--- config.mk ---
export PLATFORM = ihp-sg13g2
export DESIGN_NAME = interval_timer_flat
export DESIGN_NICKNAME = d
export VERILOG_FILES = /design/src/rtl/interval_timer_if.sv /design/src/rtl/interval_timer.sv /design/src/flat_wrapper.sv
export SDC_FILE = /design/constraint.sdc
export NUM_CORES = 1
export LEC_CHECK = 0
export CAP_MARGIN = 20
export CELL_PAD_IN_SITES_DETAIL_PLACEMENT = 1
export CELL_PAD_IN_SITES_GLOBAL_PLACEMENT = 1
export CORE_MARGIN = 20
export CORE_UTILIZATION = 40
export DETAILED_ROUTE_END_ITERATION = 16
export DONT_BUFFER_PORTS = 1
export PLACE_DENSITY_LB_ADDON = 0.1
export SLEW_MARGIN = 20
export SYNTH_ARGS = -nofsm -noshare
export SYNTH_HDL_FRONTEND = slang
export SYNTH_SLANG_ARGS = --single-unit
--- constraint.sdc ---
create_clock -name clk -period 0.96 [get_ports clk]
set_clock_uncertainty 0.1 [all_clocks]
set_input_delay 0.192 -clock clk [delete_from_list [all_inputs] [get_ports clk]]
set_output_delay 0.192 -clock clk [all_outputs]
set_load 0.005 [all_outputs]
--- src/rtl/interval_timer_if.sv ---
`default_nettype none
// ============================================================================
// Module      : interval_timer_if
// Description : Request/reprogram/status bundle between the traffic FSM side
//               and the interval timer.
// Revision    : 1.0
// ============================================================================
interface interval_timer_if;
    logic       one_hz_enable;
    logic       start_timer;
    logic [1:0] requesting_interval;
    logic       reprogram;
    logic [1:0] time_param_selector;
    logic [3:0] time_value;
    logic       expired;
    logic       busy;
    logic [3:0] count_remaining;

    modport master (
        output one_hz_enable,
        output start_timer,
        output requesting_interval,
        output reprogram,
        output time_param_selector,
        output time_value,
        input  expired,
        input  busy,
        input  count_remaining
    );

    modport slave (
        input  one_hz_enable,
        input  start_timer,
        input  requesting_interval,
        input  reprogram,
        input  time_param_selector,
        input  time_value,
        output expired,
        output busy,
        output count_remaining
    );
endinterface
`default_nettype wire

--- src/rtl/interval_timer.sv ---
`default_nettype none
// ============================================================================
// Module      : interval_timer
// Description : Programmable one-second interval timer with three
//               reprogrammable intervals and a single-cycle expired pulse.
// Revision    : 1.0
// ============================================================================
module interval_timer #(
    parameter logic [3:0] T_BASE_DEF = 4'd6,
    parameter logic [3:0] T_EXT_DEF  = 4'd3,
    parameter logic [3:0] T_YEL_DEF  = 4'd2
) (
    input  wire              clk,
    input  wire              reset,
    interval_timer_if.slave  tmr
);

    typedef enum logic [0:0] {
        ST_IDLE  = 1'b0,
        ST_COUNT = 1'b1
    } state_t;

    localparam logic [1:0] c_SEL_BASE = 2'b00;
    localparam logic [1:0] c_SEL_EXT  = 2'b01;
    localparam logic [1:0] c_SEL_YEL  = 2'b10;

    state_t     r_state;
    logic [3:0] r_t_base;
    logic [3:0] r_t_ext;
    logic [3:0] r_t_yel;
    logic [3:0] r_count;
    logic       r_expired;
    logic       r_busy;
    logic [3:0] w_load_value;

    // Interval code 11 falls back to the base interval.
    always_comb begin
        w_load_value = r_t_base;
        case (tmr.requesting_interval)
            c_SEL_EXT: w_load_value = r_t_ext;
            c_SEL_YEL: w_load_value = r_t_yel;
            default:   w_load_value = r_t_base;
        endcase
    end

    always_ff @(posedge clk) begin
        if (reset) begin
            r_t_base  <= T_BASE_DEF;
            r_t_ext   <= T_EXT_DEF;
            r_t_yel   <= T_YEL_DEF;
            r_state   <= ST_IDLE;
            r_count   <= 4'd0;
            r_expired <= 1'b0;
            r_busy    <= 1'b0;
        end else begin
            r_expired <= 1'b0;
            if (tmr.reprogram) begin
                // A zero value is never stored, but the abort still happens.
                if (tmr.time_value != 4'd0) begin
                    case (tmr.time_param_selector)
                        c_SEL_BASE: r_t_base <= tmr.time_value;
                        c_SEL_EXT:  r_t_ext  <= tmr.time_value;
                        c_SEL_YEL:  r_t_yel  <= tmr.time_value;
                        default:    ;
                    endcase
                end
                r_state <= ST_IDLE;
                r_count <= 4'd0;
                r_busy  <= 1'b0;
            end else begin
                case (r_state)
                    ST_IDLE: begin
                        if (tmr.start_timer) begin
                            r_count <= w_load_value;
                            r_state <= ST_COUNT;
                            r_busy  <= 1'b1;
                        end
                    end
                    ST_COUNT: begin
                        if (tmr.start_timer) begin
                            r_count <= w_load_value;
                        end else if (tmr.one_hz_enable) begin
                            if (r_count > 4'd1) begin
                                r_count <= r_count - 4'd1;
                            end else begin
                                r_count   <= 4'd0;
                                r_state   <= ST_IDLE;
                                r_busy    <= 1'b0;
                                r_expired <= 1'b1;
                            end
                        end
                    end
                    default: begin
                        r_state <= ST_IDLE;
                        r_count <= 4'd0;
                        r_busy  <= 1'b0;
                    end
                endcase
            end
        end
    end

    assign tmr.expired         = r_expired;
    assign tmr.busy            = r_busy;
    assign tmr.count_remaining = r_count;

endmodule
`default_nettype wire

--- src/flat_wrapper.sv ---
// flat-port wrapper written by rule: the top's interface ports become plain ports
module interval_timer_flat 
#(
    parameter logic [3:0] T_BASE_DEF = 4'd6,
    parameter logic [3:0] T_EXT_DEF  = 4'd3,
    parameter logic [3:0] T_YEL_DEF  = 4'd2
)
  (clk, reset, tmr_one_hz_enable, tmr_start_timer, tmr_requesting_interval, tmr_reprogram, tmr_time_param_selector, tmr_time_value, tmr_expired, tmr_busy, tmr_count_remaining);
  interval_timer_if tmr_i ();
  input  wire clk;
  input  wire reset;
  input wire logic [$bits(tmr_i.one_hz_enable)-1:0] tmr_one_hz_enable;
  input wire logic [$bits(tmr_i.start_timer)-1:0] tmr_start_timer;
  input wire logic [$bits(tmr_i.requesting_interval)-1:0] tmr_requesting_interval;
  input wire logic [$bits(tmr_i.reprogram)-1:0] tmr_reprogram;
  input wire logic [$bits(tmr_i.time_param_selector)-1:0] tmr_time_param_selector;
  input wire logic [$bits(tmr_i.time_value)-1:0] tmr_time_value;
  output wire logic [$bits(tmr_i.expired)-1:0] tmr_expired;
  output wire logic [$bits(tmr_i.busy)-1:0] tmr_busy;
  output wire logic [$bits(tmr_i.count_remaining)-1:0] tmr_count_remaining;
  assign tmr_i.one_hz_enable = tmr_one_hz_enable;
  assign tmr_i.start_timer = tmr_start_timer;
  assign tmr_i.requesting_interval = tmr_requesting_interval;
  assign tmr_i.reprogram = tmr_reprogram;
  assign tmr_i.time_param_selector = tmr_time_param_selector;
  assign tmr_i.time_value = tmr_time_value;
  assign tmr_expired = tmr_i.expired;
  assign tmr_busy = tmr_i.busy;
  assign tmr_count_remaining = tmr_i.count_remaining;
  interval_timer #(.T_BASE_DEF(T_BASE_DEF), .T_EXT_DEF(T_EXT_DEF), .T_YEL_DEF(T_YEL_DEF)) u_core (.clk(clk), .reset(reset), .tmr(tmr_i));
endmodule
==> results.cfg <==
[run_status]
status = finished, final reports clean

[timing]
fmax_mhz = 1067
hold_viol = 0
relSlewSlack_pct = 92.79
fanout_violations = 0
tightest_slew_ns = 0.1809
setup_viol = 0
timing.final.crit_share_pct = 97.62
rsz0062_at_grt = yes
min_period_ns = 0.9371
holdWs_ns = 0.003366
drv_slew = 0

[routing]
route.metal3.wl_um = 1302
dr.pass1.iters = 4
drtAntennaViolNets = 0
vias_per_cell = 6.233
wl_per_cell_um = 26.47
wl_metal4_um = 54
wl_metal2_um = 2057
via_count = 804
finalWirelength_um = 3414
drt_iter0_drc = 82
drc = 0

[final_layout]
drive_gt1_share_pct = 6.977
seq_area_sq_um = 932.6
diodes = 0
area_delta_synth_final_pct = 15.85
multiInputGateArea_sq_um = 716.7
num-fill-cells = 281
fin_nets = 143

[power_and_ir_drop]
p_sw_share_pct = 16.48
clock_power_share_pct = 19.2
seqPwrFrac_pct = 74.3
total_power_uw = 1467
power.density_nw_per_um2 = 742.6
ir_drop_mv = 4.032
p_leak_uw = 0.1137
pwr-share-comb_pct = 6.5
power.switching_uw = 241.9
p_int_uw = 1225

[floorplan]
die_h_um = 105.3
start_util_pct = 43.52
die_x_um = 105.3
die_area_sq_um = 11090
num_rows = 16
tap_cells = 0
core_sq_um = 3919
pin_count = 19

[placed_design]
portBuffers = 0
dp.final_hpwl_um = 2714
gp_congestion = 0.4688

[min_path]
holdCritStartpoint = reset
hp-class = in -> reg

[clock_network]
cts-root-buf = buf_2
cts_tree = built
cts_made_buffers = 5
clk_pin_slew_ns = 0.06
cts.sinks = 19
clockBufferDepth = 2
htreeDepth = 2
clkLatencyLatePin_ns = 0.19
cts_setup_buffers = 0

[critical_path]
critical_path.startpoint_type = flop
worstPathArrival_ns = 0.91
r2r-start = u_core.r_state
path_class = reg -> reg
cp.required_ns = 0.94
crit_path_end_kind = flop
crit_start = u_core.r_state
crit_path_max_fanout = 8

[synthesis]
synth_warnings = 1
ys_seq_elements = 19
seq_area_frac_synth_pct = 54.59
synth_cells = 98
syn_area_sq_um = 1706
synth.avg_cell_area_sq_um = 17.40
synth_cell_types = 25

[global_routing]
first_global_vias = 809
antenna_found_initial = 0
grt_max_degree = 9
grt_pass1_wl_um = 5313
grt_use_total_pct = 4.595
gr-total-overflow = 0

[job]
max-cap-violations = 0
kinds of logic after synthesis:
logic type	after synthesis	share of synthesized area, %
AO/OA/AOI/OAI	28	18.81
XOR/XNOR	1	0.8512
buffers and inverters	9	2.979
flip-flops	19	54.59
other	1	0.4256
AND/OR/NAND/NOR	40	22.34
synth_stat cells (all sizes together):
| cell | count | area [sq um] |
|---|---|---|
| a21o | 2 | 25.40 |
| a21oi | 5 | 45.36 |
| tiehi | 1 | 7.258 |
| inv | 8 | 43.55 |
| nor2 | 12 | 87.09 |
| nor2b | 4 | 39.92 |
| o21ai | 4 | 36.29 |
| dfrbpq | 19 | 930.8 |
| nand3 | 1 | 9.072 |
| a221oi | 8 | 116.1 |
| xnor2 | 1 | 14.52 |
| a22oi | 9 | 97.64 |
| or2 | 2 | 18.14 |
| and2 | 3 | 27.22 |
| nand2 | 4 | 32.66 |
| buf | 1 | 7.258 |
| nand3b | 2 | 25.40 |
| nor3 | 3 | 27.22 |
| or3 | 3 | 38.10 |
| or4 | 1 | 14.52 |
| nand2b | 2 | 18.14 |
| nor4 | 3 | 43.55 |
stage by stage:
stage / worst slack [ns] / setup TNS [ns] / std cells / cell area [sq um] / utilization, %
finish: 0.02285 / 0 / 129 / 1976 / 50.42
global route: -0.02541 / -0.05265 / 129 / 1976 / 50.42
CTS: 0.01319 / 0 / 128 / 1958 / 49.95
detailed placement: 0.05060 / 0 / 119 / 1858 / 47.41
global placement: 0.05408 / 0 / 119 / 1858 / 47.41
floorplan: 0.1085 / 0 / 116 / 1836 / -
area by class of cell:
class	instances	share of cell area [%]
Clock buffer	5	2.296
Clock inverter	1	0.2755
Inverter	8	2.204
Multi-Input combinational cell	69	36.27
Sequential cell	19	47.20
Tie cell	19	6.979
Timing Repair Buffer	8	4.775
power groups by stage:
| stage | sequential, uW | clock, uW | combinational (uW) |
|---|---|---|---|
| 2_1_floorplan | 1100 | 0 | 65.9 |
| 3_3_place_gp | 1110 | 0 | 79.6 |
| 3_5_place_dp | 1110 | 0 | 80.9 |
| 4_1_cts | 1090 | 293 | 92.3 |
| 5_1_grt | 1090 | 311 | 109 |
| 6_report | 1090 | 281 | 96.1 |
flip-flops by register name, summed over array words and instances (netlist names):
register and cells:
u_core.r_t_base 4, u_core.r_t_ext 4, u_core.tmr.busy 1, u_core.r_state 1, u_core.tmr.expired 1, u_core.r_t_yel 4
u_core.tmr.count_remaining 4
repair_timing:
item	in CTS	in global routing
setup endpoints to repair	0	3
hold endpoints to repair	9	1
hold buffers	3	1
gates resized for setup	0	1
per-layer routing:
layer   up-vias  track usage, %  part of all wire (%)
Metal5        -               0                     0
Metal4        0               0                   1.6
Metal3       14           5.910                    38
Metal2      374           13.52                    60
Metal1      416               -                     -
placed cells by master, fill, tap and decap left out:
master         instances
and2_1                 3
dfrbpq_2               1
xnor2_1                1
a21oi_1                5
dlygate4sd3_1          4
nand2_2                1
or2_1                  2
nor4_1                 2
tiehi                 19
buf_1                  4
nand3_1                1
dfrbpq_1              18
nor2b_1                3
o21ai_1                4
a221oi_1               8
nor4_2                 1
nand3b_1               2
or3_1                  3
buf_2                  5
nor2b_2                1
inv_1                  9
nand2b_1               2
nand2_1                3
nor3_1                 3
nor2_1                12
a22oi_1                9
or4_1                  1
a21o_1                 2
worst paths after layout:
| check | cells after the start | slack (ns) | end |
|---|---|---|---|
| worst max-delay path | 4 | 0.02 | u_core.tmr.count_remaining[2] |
| worst min-delay path | 2 | 0.003 | u_core.r_t_ext[0] |
| worst max register to register | 4 | 0.02 | u_core.tmr.count_remaining[2] |
| worst min register to register | 2 | 0.21 | u_core.tmr.busy |
worst max-delay path, stage by stage, from the launching register on:
cell	delay, ns
dfrbpq_1	0.20
nand2_2	0.12
or3_1	0.19
o21ai_1	0.10
a21o_1	0.12
Note: power is estimated with default switching activity, not from simulation.
